## config.mk

```make
export PLATFORM = asap7
export DESIGN_NAME = uart_rx_fifo
export DESIGN_NICKNAME = d
export VERILOG_FILES = /design/src/rtl/uart_pkg.sv /design/src/rtl/uart_fifo_mem.sv /design/src/rtl/uart_rx_fifo.sv
export SDC_FILE = /design/constraint.sdc
export NUM_CORES = 1
export LEC_CHECK = 0
export ABC_CLOCK_PERIOD_IN_PS = 800
export BUFFER_PORTS_ARGS = -buffer_cell BUFx4_ASAP7_75t_R
export CAP_MARGIN = 10
export CORE_MARGIN = 1.5
export CORE_UTILIZATION = 30
export CORNER = WC
export CTS_CLUSTER_SIZE = 20
export DETAILED_ROUTE_END_ITERATION = 8
export GPL_ROUTABILITY_DRIVEN = 0
export PLACE_DENSITY = 0.54
export SETUP_SLACK_MARGIN = 30.0
export SYNTH_ARGS = -nofsm -noshare
export SYNTH_HDL_FRONTEND = slang
export SYNTH_HIERARCHICAL = 1
export SYNTH_MINIMUM_KEEP_SIZE = 0
export SYNTH_SLANG_ARGS = --single-unit
```

## constraint.sdc

```tcl
# times in ps, capacitances in fF
create_clock -name clk -period 800 [get_ports clk]
set_input_delay 160 -clock clk [delete_from_list [all_inputs] [get_ports clk]]
set_output_delay 160 -clock clk [all_outputs]
set_load 1 [all_outputs]
```

## src/rtl/uart_pkg.sv

```systemverilog
// Shared UART definitions: default frame width, parity encodings and oversampling rate.
package uart_pkg;
  localparam int DATA_WD           = 8;
  localparam int OVERSAMPLING_RATE = 16;

  typedef enum logic [1:0] {
    PAR_NONE = 2'd0,
    PAR_ODD  = 2'd1,
    PAR_EVEN = 2'd2
  } parity_e;
endpackage

```

## src/rtl/uart_fifo_mem.sv

```systemverilog
// Dual-port register array: synchronous write, registered read. Contents are never reset.
import uart_pkg::*;

module uart_fifo_mem #(
  parameter  int data_wd = DATA_WD,
  parameter  int depth   = 16,
  localparam int AW      = $clog2(depth)
) (
  input  logic               clk,
  input  logic               rst,
  input  logic               we,
  input  logic [AW-1:0]      waddr,
  input  logic [data_wd-1:0] wdata,
  input  logic               re,
  input  logic [AW-1:0]      raddr,
  output logic [data_wd-1:0] rdata
);
  logic [data_wd-1:0] mem [depth];

  always_ff @(posedge clk)
    if (we) mem[waddr] <= wdata;

  always_ff @(posedge clk)
    if (rst)     rdata <= '0;
    else if (re) rdata <= mem[raddr];
endmodule

```

## src/rtl/uart_rx_fifo.sv

```systemverilog
// Receive buffer behind the UART receiver: pushes good frames, pops on request, counts
// receiver error events and holds off rx_start while no slot is free.
import uart_pkg::*;

module uart_rx_fifo #(
  parameter  int data_wd    = DATA_WD,
  parameter  int depth      = 16,
  parameter  int err_cnt_wd = 8,
  localparam int AW         = $clog2(depth),
  localparam int CW         = AW + 1
) (
  input  logic                  clk,
  input  logic                  rst,
  input  logic                  rx_enable,
  input  logic                  rx_done,
  input  logic [data_wd-1:0]    rx_data,
  input  logic                  parity_error_flag,
  input  logic                  framing_error_flag,
  output logic                  rx_start,
  input  logic                  rd_en,
  output logic [data_wd-1:0]    rd_data,
  output logic                  rd_valid,
  output logic                  empty,
  output logic                  full,
  output logic [CW-1:0]         count,
  output logic                  overflow,
  input  logic                  clr_status,
  output logic [err_cnt_wd-1:0] parity_err_cnt,
  output logic [err_cnt_wd-1:0] framing_err_cnt
);
  logic [AW-1:0] wr_ptr, rd_ptr;
  logic [CW-1:0] count_q, count_next;
  logic          rx_done_q, pe_q, fe_q;
  logic          push_req, push, pop, drop, pe_rise, fe_rise;

  assign empty = (count_q == '0);
  assign full  = (count_q == CW'(depth));
  assign count = count_q;

  // A frame flagged as errored is never buffered, even if rx_done pulses with it.
  assign push_req = rx_done & ~rx_done_q & ~parity_error_flag & ~framing_error_flag;
  assign pop      = rd_en & ~empty;
  assign push     = push_req & (~full | pop);
  assign drop     = push_req & full & ~pop;
  assign pe_rise  = parity_error_flag & ~pe_q;
  assign fe_rise  = framing_error_flag & ~fe_q;

  assign count_next = count_q + CW'(push) - CW'(pop);

  uart_fifo_mem #(.data_wd(data_wd), .depth(depth)) u_mem (
    .clk  (clk),
    .rst  (rst),
    .we   (push & ~rst),
    .waddr(wr_ptr),
    .wdata(rx_data),
    .re   (pop),
    .raddr(rd_ptr),
    .rdata(rd_data)
  );

  always_ff @(posedge clk) begin
    if (rst) begin
      wr_ptr    <= '0;
      rd_ptr    <= '0;
      count_q   <= '0;
      rd_valid  <= 1'b0;
      rx_start  <= 1'b0;
      rx_done_q <= 1'b0;
      pe_q      <= 1'b0;
      fe_q      <= 1'b0;
    end else begin
      if (push) wr_ptr <= wr_ptr + 1'b1;
      if (pop)  rd_ptr <= rd_ptr + 1'b1;
      count_q   <= count_next;
      rd_valid  <= pop;
      rx_start  <= rx_enable & (count_next < CW'(depth)) & ~rx_done;
      rx_done_q <= rx_done;
      pe_q      <= parity_error_flag;
      fe_q      <= framing_error_flag;
    end
  end

  // Status: clear beats any event arriving in the same cycle; counters stick at all-ones.
  always_ff @(posedge clk) begin
    if (rst || clr_status) begin
      overflow        <= 1'b0;
      parity_err_cnt  <= '0;
      framing_err_cnt <= '0;
    end else begin
      if (drop) overflow <= 1'b1;
      if (pe_rise && parity_err_cnt != '1)  parity_err_cnt  <= parity_err_cnt + 1'b1;
      if (fe_rise && framing_err_cnt != '1) framing_err_cnt <= framing_err_cnt + 1'b1;
    end
  end
endmodule

```

== After elaboration in Yosys (flattened, before gate mapping) ==
Memory sizes are Yosys's and may differ from the RTL's. A register that Yosys moved wholly into a read port is not among the register bits.
Index checks and enable logic that the tools add are counted.

* Add/subtract/negate cells: 6
* Order comparisons: 1
* Eq/ne operators: 3
* Muxes and demuxes: 2
* Bitwise gates (word level): 23
* Reduce and logical (&&, ||, !) cells: 4

{| class="wikitable"
|+ Operators with widths
! cell !! count
|-
| 8-bit by 1-bit adder with 8-bit output (second input constant) || 2
|-
| 8-bit != test (second input constant) || 2
|-
| 1-bit bitwise AND || 12
|-
| 1-bit NOT || 10
|-
| 4-bit by 1-bit adder with 4-bit output (second input constant) || 2
|-
| 5-bit by 1-bit adder with 5-bit output || 1
|-
| 5-bit equality test (second input constant) || 1
|-
| 5-bit zero test || 1
|-
| 5-bit < comparator (second input constant) || 1
|-
| 5-bit by 1-bit subtractor with 5-bit output || 1
|-
| 1-bit logical AND || 2
|-
| 1-bit two-way mux || 2
|-
| 1-bit logical OR || 1
|-
| 1-bit OR || 1
|}

* Bits in registers: 35
* Memory bits (writable): 128
* Input bits: 16
* Output and inout port bits: 34
* Word-level logic and storage cells: 51
* Memories: 1

{| class="wikitable"
|+ Memories
! name !! words !! width !! read ports !! clocked after memory_dff !! wr ports !! RTL line !! RTL
|-
| u_mem.mem || 16 || 8 || 1 || 1 || 1 || uart_fifo_mem.sv:18 || <nowiki>logic [data_wd-1:0] mem [depth];</nowiki>
|}

== Depth between registers and ports, before layout ==
Gate-level depths: netlist of run 1.

* Depth in word-level cells: 10
* Depth in mapped cells: 11
* Gate-level depth less buffers: 10

== Hierarchy ==
Netlist of run 1, hierarchy kept.

{| class="wikitable"
|+ By module, submodules not included
! module !! times used !! cells an instance !! area each (sq um) !! sequential area each (sq um)
|-
| uart_fifo_mem || 1 || 715 || 92.116 || 39.658
|-
| uart_rx_fifo || 1 || 198 || 25.777 || 10.206
|}

== Worst setup path before layout of run 1 ==
No wires, ideal clock.

* Path kind: input-to-reg
* From: in rst
* To: mem u_mem/mem[0][6] (netlist name)
* Library setup time: 28.4 ps
* Arrival time: 601.9 ps
* Required time: 771.6 ps
* Setup slack: 169.7 ps
* Cell stages on the path: 11
* Buffers on the path: 4
* Cells stage by stage: BUFx2 -> INVx1 -> BUFx2 -> AND2x2 -> INVx1 -> OR3x1 -> OR3x1 -> BUFx3 -> BUFx2 -> NAND2x1 -> OA21x2

* Cells in the longest elaborated chain, start to end: 4

{| class="wikitable"
|+ RTL lines
! element !! RTL line !! RTL
|-
| start: declaration || uart_rx_fifo.sv:13 || <nowiki>input logic rst,</nowiki>
|-
| 1-bit NOT || uart_rx_fifo.sv:53 || <nowiki>.we (push & ~rst),</nowiki>
|-
| 1-bit bitwise AND || uart_rx_fifo.sv:53 ||
|-
| 1-bit two-way mux || uart_fifo_mem.sv:21 || <nowiki>if (we) mem[waddr] <= wdata;</nowiki>
|-
| 1-bit two-way mux (implied by the code) || uart_fifo_mem.sv:21 ||
|-
| end: declaration || uart_fifo_mem.sv:18 ||
|}

No other way between the ends.

== Worst setup path in the final report of run 1 ==
* From: reg count_q[1], in the netlist count[1]
* To: reg rx_start

* Cells in the longest elaborated chain, start to end: 10
* Elaborated cells between the ends (all ways): 12
* Classes of those cells: add/sub (2); order compare (1); eq/ne (1); bitwise (7); reduce/logical (1)

{| class="wikitable"
|+ RTL lines
! element !! RTL line !! RTL
|-
| start: declaration || uart_rx_fifo.sv:32 || <nowiki>logic [CW-1:0] count_q, count_next;</nowiki>
|-
| start signal: assignment || uart_rx_fifo.sv:74 || <nowiki>count_q <= count_next;</nowiki>
|-
| 5-bit zero test || uart_rx_fifo.sv:36 || <nowiki>assign empty = (count_q == '0);</nowiki>
|-
| 1-bit NOT || uart_rx_fifo.sv:42 || <nowiki>assign pop = rd_en & ~empty;</nowiki>
|-
| 1-bit bitwise AND || uart_rx_fifo.sv:42 ||
|-
| 1-bit OR || uart_rx_fifo.sv:43 || <nowiki>assign push = push_req & (~full | pop);</nowiki>
|-
| 1-bit bitwise AND || uart_rx_fifo.sv:43 ||
|-
| 5-bit by 1-bit adder with 5-bit output || uart_rx_fifo.sv:48 || <nowiki>assign count_next = count_q + CW'(push) - CW'(pop);</nowiki>
|-
| 5-bit by 1-bit subtractor with 5-bit output (*) || uart_rx_fifo.sv:48 ||
|-
| 5-bit < comparator (*) || uart_rx_fifo.sv:76 || <nowiki>rx_start <= rx_enable & (count_next < CW'(depth)) & ~rx_done;</nowiki>
|-
| 1-bit bitwise AND (*) (2 in a row) || uart_rx_fifo.sv:76 ||
|-
| end signal: assignment || uart_rx_fifo.sv:76 ||
|-
| end: declaration || uart_rx_fifo.sv:19 || <nowiki>output logic rx_start,</nowiki>
|}

Every way passes the cells marked *; elsewhere a longest branch is shown, timed or not.
A chain may end at the register's enable or synchronous reset.

==> run metrics, run 1 <==
largest stage delay on the critical path 132 ps; worst path required time 904 ps; width of the chip 22.8 um; I/O pin count 50; CP Launch Type flop; global-route total usage across every layer 0.0561; endpoint type of the worst setup path flop; Adder-Cell Fraction of Synth Area 0.00173; Pwr Total 0.000575 W; total leakage power 1660 nW; Hold Path Origin rx_enable; IO buf count 49; Cell Count, Final, Fillers Out 1075; WS Path Type flop to flop; crit path max-delay cell type DFFHQNx1; Synth Area per Inst 0.129 um^2; setup_tns 0 ps; fmax 1610 MHz; die outline height 22.8 um; DRC 0; Sink Count 171; HP Class primary input to flop; end-of-flow core utilization 0.332; Synth Instances 913; drt initial violations 108; Unique masters post-synth 42; XOR/XNOR share of the synthesized area 0.0136; clock latency at the later pin of the worst-skew pair 129 ps; Synthesized Nets 930; max-slew violations 0; RSZ-0062 raised after global routing false; Levels on crit path 10; Starting Density 0.307; CP Launch Point count[1]; Slew headroom 0.217; max_cap viols 0; most frequent cells in the layout DFFHQNx1 (171), NAND2x1 (155), INVx1 (93); largest net degree at the start of global routing 51; Fillers 1720; CP Buf/Inv Count 1; Post-CTS Setup Bufs 0; Mapped Area 118 um^2; commonest non-fill, non-tap cell in the layout DFFHQNx1; layout cell share with drive strength beyond 1 0.313; # setup viols final 0; DPL Wire Length 1590 um; CTS Root Cell BUFx4; Worst-path clk slew 27 ps; CTS resizes 0; # hold bufs at CTS 0; Worst VDD drop 1.21 mV; grt total ovfl 0; CTS Buffer Depth 2; Post-synth ARST share 0; H-tree depth 4; WL/cell 2.28 um; Fin. Hold Viols 0; NumNets Final 935; Synth Register Bits 171; vias in the first global route 6641; sequential area share after synthesis 0.423; WHS Path Cells 2; top_reg_cell synth DFFHQNx1; TritonCTS clock tree done; delay-heaviest family, CP simple AND/OR/NAND/NOR gates; first-pass GRT wire length 3700 um; die area 521 um^2; via count 7622; Core Region 384 um^2; Hold Slack 68.6 ps; synth warn 33; simple logic cell fraction of the synthesized area 0.256; R2R depth 10; measured slew at the worst slew-check pin 251 ps; fin crit period 620 ps; status complete, no violations; fin crit share 0.774; antenna-violating nets left 0; PD cells 4500 mW/mm^2; DR pass1 iterations 4; WP data arrival 724 ps; CP Cell Sequence AND5x2, AOI211x1, INVx2, OAI21x1, AND2x2, FAx1, AND4x2, AO21x1, XNOR2x2, AND4x1; critical path peak fanout 9; Worst Clk Skew 9.44 ps; final WL 2450 um; R2R Path Start count[1]; n_diodes 0; row count 72; largest family of logic cells by synthesized area simple AND/OR/NAND/NOR gates; Syn-to-layout area delta 8.30%; Vias per Instance 7.09; Num CTS Buffers 17; Cells after DPL 1043; post-synthesis compound-gate area fraction 0.214
[metal layers]
layer	up-vias	wire length, um	global-route usage
M1	3033	-	-
M7	-	0	0
M5	0	50	0.0150
M3	287	1130	0.106
M6	0	0	0
M4	52	134	0.0153
M2	4250	1130	0.137
[final cells by class]
type,instances,area (um^2),area share
clock buffer,23,4.74,0.0371
clock inverter,9,1.84,0.0144
inverter,97,4.37,0.0343
multi-input combinational,577,57.2,0.448
sequential,171,49.9,0.391
tap,144,4.20,0.0329
timing repair buffer,54,5.44,0.0426
[state kept, by name (all words and copies together), names as in the netlist]
signal and cells:
count 5, rd_valid 1, u_mem/mem 128, u_mem/rdata 8, overflow 1, pe_q 1, wr_ptr 4, framing_err_cnt 8
rx_start 1, rd_ptr 4, rx_done_q 1, fe_q 1, parity_err_cnt 8
[path summary, 6_finish.rpt]
check	endpoint	slack, ps
min reg2reg	framing_err_cnt[2]	86
max reg2reg	rx_start	180
min	rx_start	69
max	rx_start	180
[cells in the mapped netlist (16+ instances only)]
cell      number  area [um^2]
BUFx2         34         2.48
BUFx6f        16         2.33
OR4x1         19         1.94
AND2x2        29         2.54
OA211x2       53         6.18
OA21x2        83         8.47
AO21x1        73         6.39
NAND2x1      155         13.6
INVx1         94         4.11
DFFHQNx1     171         49.9
NOR2x1        63         5.51
AND3x1        25         2.19
[through the flow]
stage	instance area [um^2]	setup WS [ps]
2_1_floorplan	118	170
3_3_place_gp	121	128
3_5_place_dp	121	125
4_1_cts	128	182
5_1_grt	128	152
6_report	128	180
[power breakdown]
| group | internal, W | switching, W | total, W |
|---|---|---|---|
| combinational | 0.0000690 | 0.0000802 | 0.000150 |
| sequential | 0.000224 | 0.0000131 | 0.000238 |
| clock | 0.000103 | 0.0000833 | 0.000187 |
[logic make-up (layout without fill, tap and decap cells)]
kind of cell | after synthesis | after routing
fa+ha+maj | 1 | 1
flops | 171 | 171
xor+xnor | 10 | 10
simple gates | 329 | 329
buf+inv | 165 | 183
compound gates | 237 | 237
Note: power is estimated with default switching activity, not from simulation.
==> run 2, diff against run 1 <==
ABC_CLOCK_PERIOD_IN_PS = 560   (was 800)
PLACE_DENSITY = 0.56   (was 0.54)
clock period = 560 ps   (was 800 ps; I/O delays follow)
==> run 2 against run 1 <==
- routed wire length down 1.2%
- global-route usage about the same
- critical path depth unchanged
- sequential share of layout area down 1.2 points
- setup slack worse by 130 ps
- register-to-register slack worse by 130 ps
- flip-flop and latch count unchanged
- largest power group unchanged
==> run metrics, run 2 (same netlist as run 1, synthesis figures left out) <==
final WL 2420 um (was 2450 um); layout cell share with drive strength beyond 1 0.341 (was 0.313); DR pass1 iterations 4 (unchanged); most frequent cells in the layout DFFHQNx1 (171), NAND2x1 (155), INVx1 (92) (was DFFHQNx1 (171), NAND2x1 (155), INVx1 (93)); max-slew violations 0 (unchanged); total leakage power 1750 nW (was 1660 nW); TritonCTS clock tree done (unchanged); Vias per Instance 6.78 (was 7.09); CTS Root Cell BUFx4 (unchanged); DRC 0 (unchanged); WHS Endpoint rx_start (unchanged); die area 521 um^2 (unchanged); Worst-path clk slew 27 ps (about the same); RSZ-0062 raised after global routing true (was false); DPL Wire Length 1610 um (was 1590 um); PD cells 6440 mW/mm^2 (was 4500 mW/mm^2); global-route total usage across every layer 0.0562 (was 0.0561); worst path required time 664 ps (was 904 ps); n_diodes 0 (unchanged); max reg flops 128 (unchanged); vias in the first global route 6897 (was 6641); # setup viols final 0 (unchanged); WP data arrival 619 ps (was 724 ps); R2R depth 10 (unchanged); max_cap viols 0 (unchanged); Num CTS Buffers 17 (unchanged); largest stage delay on the critical path 92 ps (was 132 ps); WS Path Type flop to flop (unchanged); setup slack, reg-to-reg 46 ps (was 180 ps); Syn-to-layout area delta 11.9% (was 8.30%); Worst Clk Skew 8.89 ps (was 9.44 ps); I/O pin count 50 (unchanged); CP Launch Type flop (unchanged); Worst VDD drop 2.16 mV (was 1.21 mV); antenna-violating nets left 0 (unchanged); fmax 1940 MHz (was 1610 MHz); first-pass GRT wire length 3730 um (was 3700 um); Slew headroom 0.461 (was 0.217); endpoint type of the worst setup path flop (unchanged); crit path max-delay cell type DFFHQNx1 (unchanged); # hold bufs at CTS 0 (unchanged); Crit Reg-Reg Endpoint rx_start (unchanged); via count 7553 (was 7622); CTS Buffer Depth 2 (unchanged); end-of-flow core utilization 0.343 (was 0.332); WHS Path Cells 2 (unchanged); row count 72 (unchanged); die outline height 22.8 um (unchanged); clock latency at the later pin of the worst-skew pair 128 ps (was 129 ps); critical path peak fanout 3 (was 9); CP Cell Sequence AND5x2, AOI211x1, INVx2, OAI21x1, AND2x2, FAx1, AND4x2, AO21x1, XNOR2x2, AND4x1 (unchanged); CP Launch Point count[3] (was count[1]); CP Buf/Inv Count 1 (unchanged); commonest non-fill, non-tap cell in the layout DFFHQNx1 (unchanged); fin crit share 0.919 (was 0.774); Fillers 1804 (was 1720); IO buf count 49 (unchanged); drt initial violations 142 (was 108); NumNets Final 974 (was 935); measured slew at the worst slew-check pin 172 ps (was 251 ps); H-tree depth 4 (unchanged); status complete, no violations (unchanged); dpl ws 6.35 ps (was 125 ps); HP Class primary input to flop (unchanged); Core Region 384 um^2 (unchanged); Starting Density 0.307 (unchanged); delay-heaviest family, CP simple AND/OR/NAND/NOR gates (unchanged); largest net degree at the start of global routing 60 (was 51); register with the most flip-flops u_mem/mem (unchanged); fin crit period 514 ps (was 620 ps); CTS resizes 0 (unchanged); Hold Path Origin rx_enable (unchanged); width of the chip 22.8 um (unchanged); grt total ovfl 0 (unchanged); Fin. Hold Viols 0 (unchanged); WL/cell 2.17 um (was 2.28 um); final worst setup slack 45.6 ps (was 180 ps); Sink Count 171 (unchanged); R2R Path Start count[3] (was count[1])
==> run 2: changes by cell type in the layout (fill, tap and decap cells not counted), sizes merged <==
cell / delta
CKINVDC: +2
BUF: +37
==> run 2: area by class of cell <==
cell class	count	area [um^2]	area share
Multi-Input combinational cell	577	57.2	0.434
Clock buffer	21	4.80	0.0364
Sequential cell	171	49.9	0.378
Tap cell	144	4.20	0.0318
Clock inverter	11	2.46	0.0187
Inverter	97	4.39	0.0333
Timing Repair Buffer	93	8.95	0.0679
==> run 2: stage by stage <==
stage                     total power (W)  setup TNS, ps  hold WS, ps  cells  instance area (um^2)
after floorplan                  0.000543          -3.15         80.8    913                   118
after global placement           0.000579              0         85.1   1077                   124
after detailed placement         0.000579              0         85.7   1077                   124
after CTS                        0.000854              0         14.1   1111                   132
after global routing             0.000878              0         8.83   1114                   132
final                            0.000849              0         20.3   1114                   132
==> run 2: what timing repair did <==
item,in CTS,in global routing
setup endpoints to repair,1,3
setup buffers,2,3
pin swaps,0,3
==> run 2: power breakdown <==
group,switching (W),internal [W]
clock network,0.000124,0.000155
registers,0.0000139,0.000320
logic,0.000123,0.000112
==> run 2: worst max-delay path by stage <==
stage                     endpoint  cells past startpoint
after floorplan           rx_start                     11
after global placement    rx_start                     11
after detailed placement  rx_start                     11
after CTS                 rx_start                     10
after global routing      rx_start                     10
final                     rx_start                     10
==> run 2: routing by layer <==
metal / part of all wire / vias up / routed length (um) / global-route usage
M7: 0 / - / 0 / 0
M6: 0 / 0 / 0 / 0
M5: 0.022 / 0 / 52 / 0.0136
M4: 0.055 / 55 / 134 / 0.0174
M3: 0.46 / 240 / 1120 / 0.106
M2: 0.46 / 4147 / 1110 / 0.137
M1: - / 3111 / - / -
==> run 3, diff against run 2 <==
ABC_AREA = 1   (was unset)
==> run 3 against run 2 <==
- power rose by 0.69%
- die area increased by 9.5%
- combinational power increased by 3%
- clock power hardly changed
- critical endpoint unchanged
- largest power group unchanged
==> run metrics, run 3 <==
status complete, no violations (unchanged); measured slew at the worst slew-check pin 205 ps (was 172 ps); Vias per Instance 6.44 (was 6.78); DPL Wire Length 1810 um (was 1610 um); CP Buf/Inv Count 4 (was 1); leading area contributor after synthesis DFFHQNx1 (unchanged); DR pass1 iterations 3 (was 4); endpoint type of the worst setup path flop (unchanged); CP dominant cell by count NOR2x2; Starting Density 0.306 (was 0.307); Post-synth ARST share 0 (unchanged); most frequent cells in the layout DFFHQNx1 (171), INVx1 (136), NOR2x1 (115) (was DFFHQNx1 (171), NAND2x1 (155), INVx1 (92)); total leakage power 1890 nW (was 1750 nW); NumNets Final 1092 (was 974); max-slew violations 0 (unchanged); Worst-path clk slew 25 ps (was 27 ps); Fillers 2021 (was 1804); max_cap viols 0 (unchanged); Unique masters post-synth 33 (was 42); sequential cell area 49.9 um^2 (unchanged); commonest non-fill, non-tap cell in the layout DFFHQNx1 (unchanged); Synth Area per Inst 0.128 um^2 (was 0.129 um^2); Num CTS Buffers 17 (unchanged); Worst Clk Skew 8.60 ps (was 8.89 ps); top_reg_cell synth DFFHQNx1 (unchanged); antenna-violating nets left 0 (unchanged); crit path max-delay cell type DFFHQNx1 (unchanged); Post-DP Area 136 um^2 (was 124 um^2); die area 570 um^2 (was 521 um^2); Slew headroom 0.361 (was 0.461); largest net degree at the start of global routing 43 (was 60); grt total ovfl 0 (unchanged); Synth Register Bits 171 (unchanged); top-area cell type share of the netlist area 0.381 (was 0.423); CP Cell Sequence NAND2x2, NOR2x2, AOI21x1, INVx3, NOR2x2, BUFx3, INVx5, FAx1, INVx1, AO21x1, NAND2x1, XOR2x2, AND4x1 (was AND5x2, AOI211x1, INVx2, OAI21x1, AND2x2, FAx1, AND4x2, AO21x1, XNOR2x2, AND4x1); delay-heaviest family, CP simple AND/OR/NAND/NOR gates (unchanged); area taken by multi-input logic gates 64.5 um^2 (was 57.2 um^2); I/O pin count 50 (unchanged); # hold bufs at CTS 0 (unchanged); critical path peak fanout 4 (was 3); register with the most flip-flops u_mem/mem (unchanged); width of the chip 23.9 um (was 22.8 um); largest stage delay on the critical path 93 ps (was 92 ps); Pwr Total 0.000855 W (was 0.000849 W); Worst VDD drop 2.47 mV (was 2.16 mV); cell area after layout 142 um^2 (was 132 um^2); CTS Root Cell BUFx4 (unchanged); n_diodes 0 (unchanged); TritonCTS clock tree done (unchanged); vias in the first global route 7228 (was 6897); fin crit share 0.920 (was 0.919); sequential area share after synthesis 0.381 (was 0.423); dpl ws -7.10 ps (was 6.35 ps); DRC 0 (unchanged); first-pass GRT wire length 3980 um (was 3730 um); clock latency at the later pin of the worst-skew pair 131 ps (was 128 ps); global-route total usage across every layer 0.0560 (was 0.0562); Synth Instances 1025 (was 913); HP Class primary input to flop (unchanged); WP data arrival 620 ps (was 619 ps); max reg flops 128 (unchanged); row count 76 (was 72); PD cells 6000 mW/mm^2 (was 6440 mW/mm^2); IO buf count 49 (unchanged); worst path required time 665 ps (was 664 ps); Post-synth top cells DFFHQNx1 (171), INVx1 (139), NOR2x1 (115) (was DFFHQNx1 (171), NAND2x1 (155), INVx1 (94)); Fin. Hold Viols 0 (unchanged); drt initial violations 90 (was 142); final WL 2560 um (was 2420 um); WL/cell 2.07 um (was 2.17 um); final worst setup slack 44.7 ps (was 45.6 ps); die outline height 23.9 um (was 22.8 um); fmax 1940 MHz (about the same); most frequent cell after synthesis DFFHQNx1 (unchanged); WS Path Type flop to flop (unchanged); H-tree depth 4 (unchanged); largest cells by area after synthesis DFFHQNx1 (38%), AOI21x1 (8.5%), OAI21x1 (8.1%), NOR2x1 (7.7%), NAND2x1 (7.0%) (was DFFHQNx1 (42%), NAND2x1 (12%), OA21x2 (7.2%), AO21x1 (5.4%), OA211x2 (5.2%)); Sink Count 171 (unchanged); via count 7982 (was 7553); Syn-to-layout area delta 8.86% (was 11.9%); # setup viols final 0 (unchanged); Mapped Area 131 um^2 (was 118 um^2); Core Region 428 um^2 (was 384 um^2); Synthesized Nets 1042 (was 930); setup_tns 0 ps (unchanged); layout cell share with drive strength beyond 1 0.205 (was 0.341); fin crit period 515 ps (was 514 ps); synth warn 33 (unchanged); CTS Buffer Depth 2 (unchanged); RSZ-0062 raised after global routing false (was true); CP Launch Type flop (unchanged)
## run 3: changes by cell type in the layout (fill, tap and decap cells not counted), moves of 10 or more
cell      before  now
OR4x1         19    1
BUFx6f         8   18
XNOR2x2       10    0
NAND2x1      155  104
AO21x1        73   92
NOR2x1        63  115
AOI211x1       4   16
INVx1         92  136
OAI21x1        2   91
AND2x2        29   16
OA21x2        83   11
NAND2x2        0   20
OA211x2       53    0
AOI21x1        6   95
## run 3: worst reg2reg max path: cells and delay by family, from the launching register on
kind	cells	stage delay, ps
flip-flops	1	93
adder cells (fa/ha/maj)	1	39
XOR/XNOR	1	38
buffers and inverters	4	105
AO/OA/AOI/OAI	2	81
AND/OR/NAND/NOR	5	136
## run 3: final cells by class
cell class	instances	share of cell area
multi-input combinational	629	0.453
clock inverter	5	0.00297
tap	152	0.0311
sequential	171	0.350
timing repair buffer	104	0.0739
inverter	152	0.0494
clock buffer	26	0.0400
## run 3: worst paths after layout
| kind | start | to | slack [ps] | cells after the start |
|---|---|---|---|---|
| worst max-delay path | count[3] | rx_start | 45 | 13 |
| worst min-delay path | rx_enable | rx_start | 22 | 2 |
| worst max register to register | count[3] | rx_start | 45 | 13 |
| worst min register to register | u_mem/mem[7][6] | u_mem/mem[7][6] | 79 | 1 |
## run 3: power by group
group	total [W]	internal [W]	switching, W
Combinational	0.000242	0.000103	0.000138
Sequential	0.000333	0.000318	0.0000147
Clock	0.000280	0.000172	0.000108
## run 3: stage by stage
stage / cells / hold WS, ps / utilization
finish: 1239 / 22.3 / 0.333
global placement: 1201 / 77.6 / 0.317
detailed placement: 1201 / 78.7 / 0.317
CTS: 1234 / 15.7 / 0.332
global route: 1239 / 9.48 / 0.333
floorplan: 1025 / 75.4 / -
## run 3: what timing repair did
item / 4_1_cts / 5_1_grt
endpoints found under the setup margin: 1 / 1
gates resized for setup: 0 / 2
setup buffers: 2 / 5
pin swaps: 0 / 4
## run 3: layer usage
layer | GRT usage | routed length (um) | part of all wire | vias up
M6 | 0 | 0 | 0 | 0
M4 | 0.0147 | 146 | 0.057 | 34
M2 | 0.140 | 1200 | 0.47 | 4402
M7 | 0 | 0 | 0 | -
M5 | 0.0143 | 47 | 0.018 | 0
M1 | - | - | - | 3331
M3 | 0.105 | 1170 | 0.46 | 215
## run 3: cell families after synthesis
family,count (synthesis),share of synthesized area
AOI/OAI and AO/OA,309,0.260
xor gates and xnor gates,4,0.00490
DFF,171,0.381
and+or+nand+nor,315,0.226
adders and majority gates,1,0.00156
buffers and inverters,225,0.126
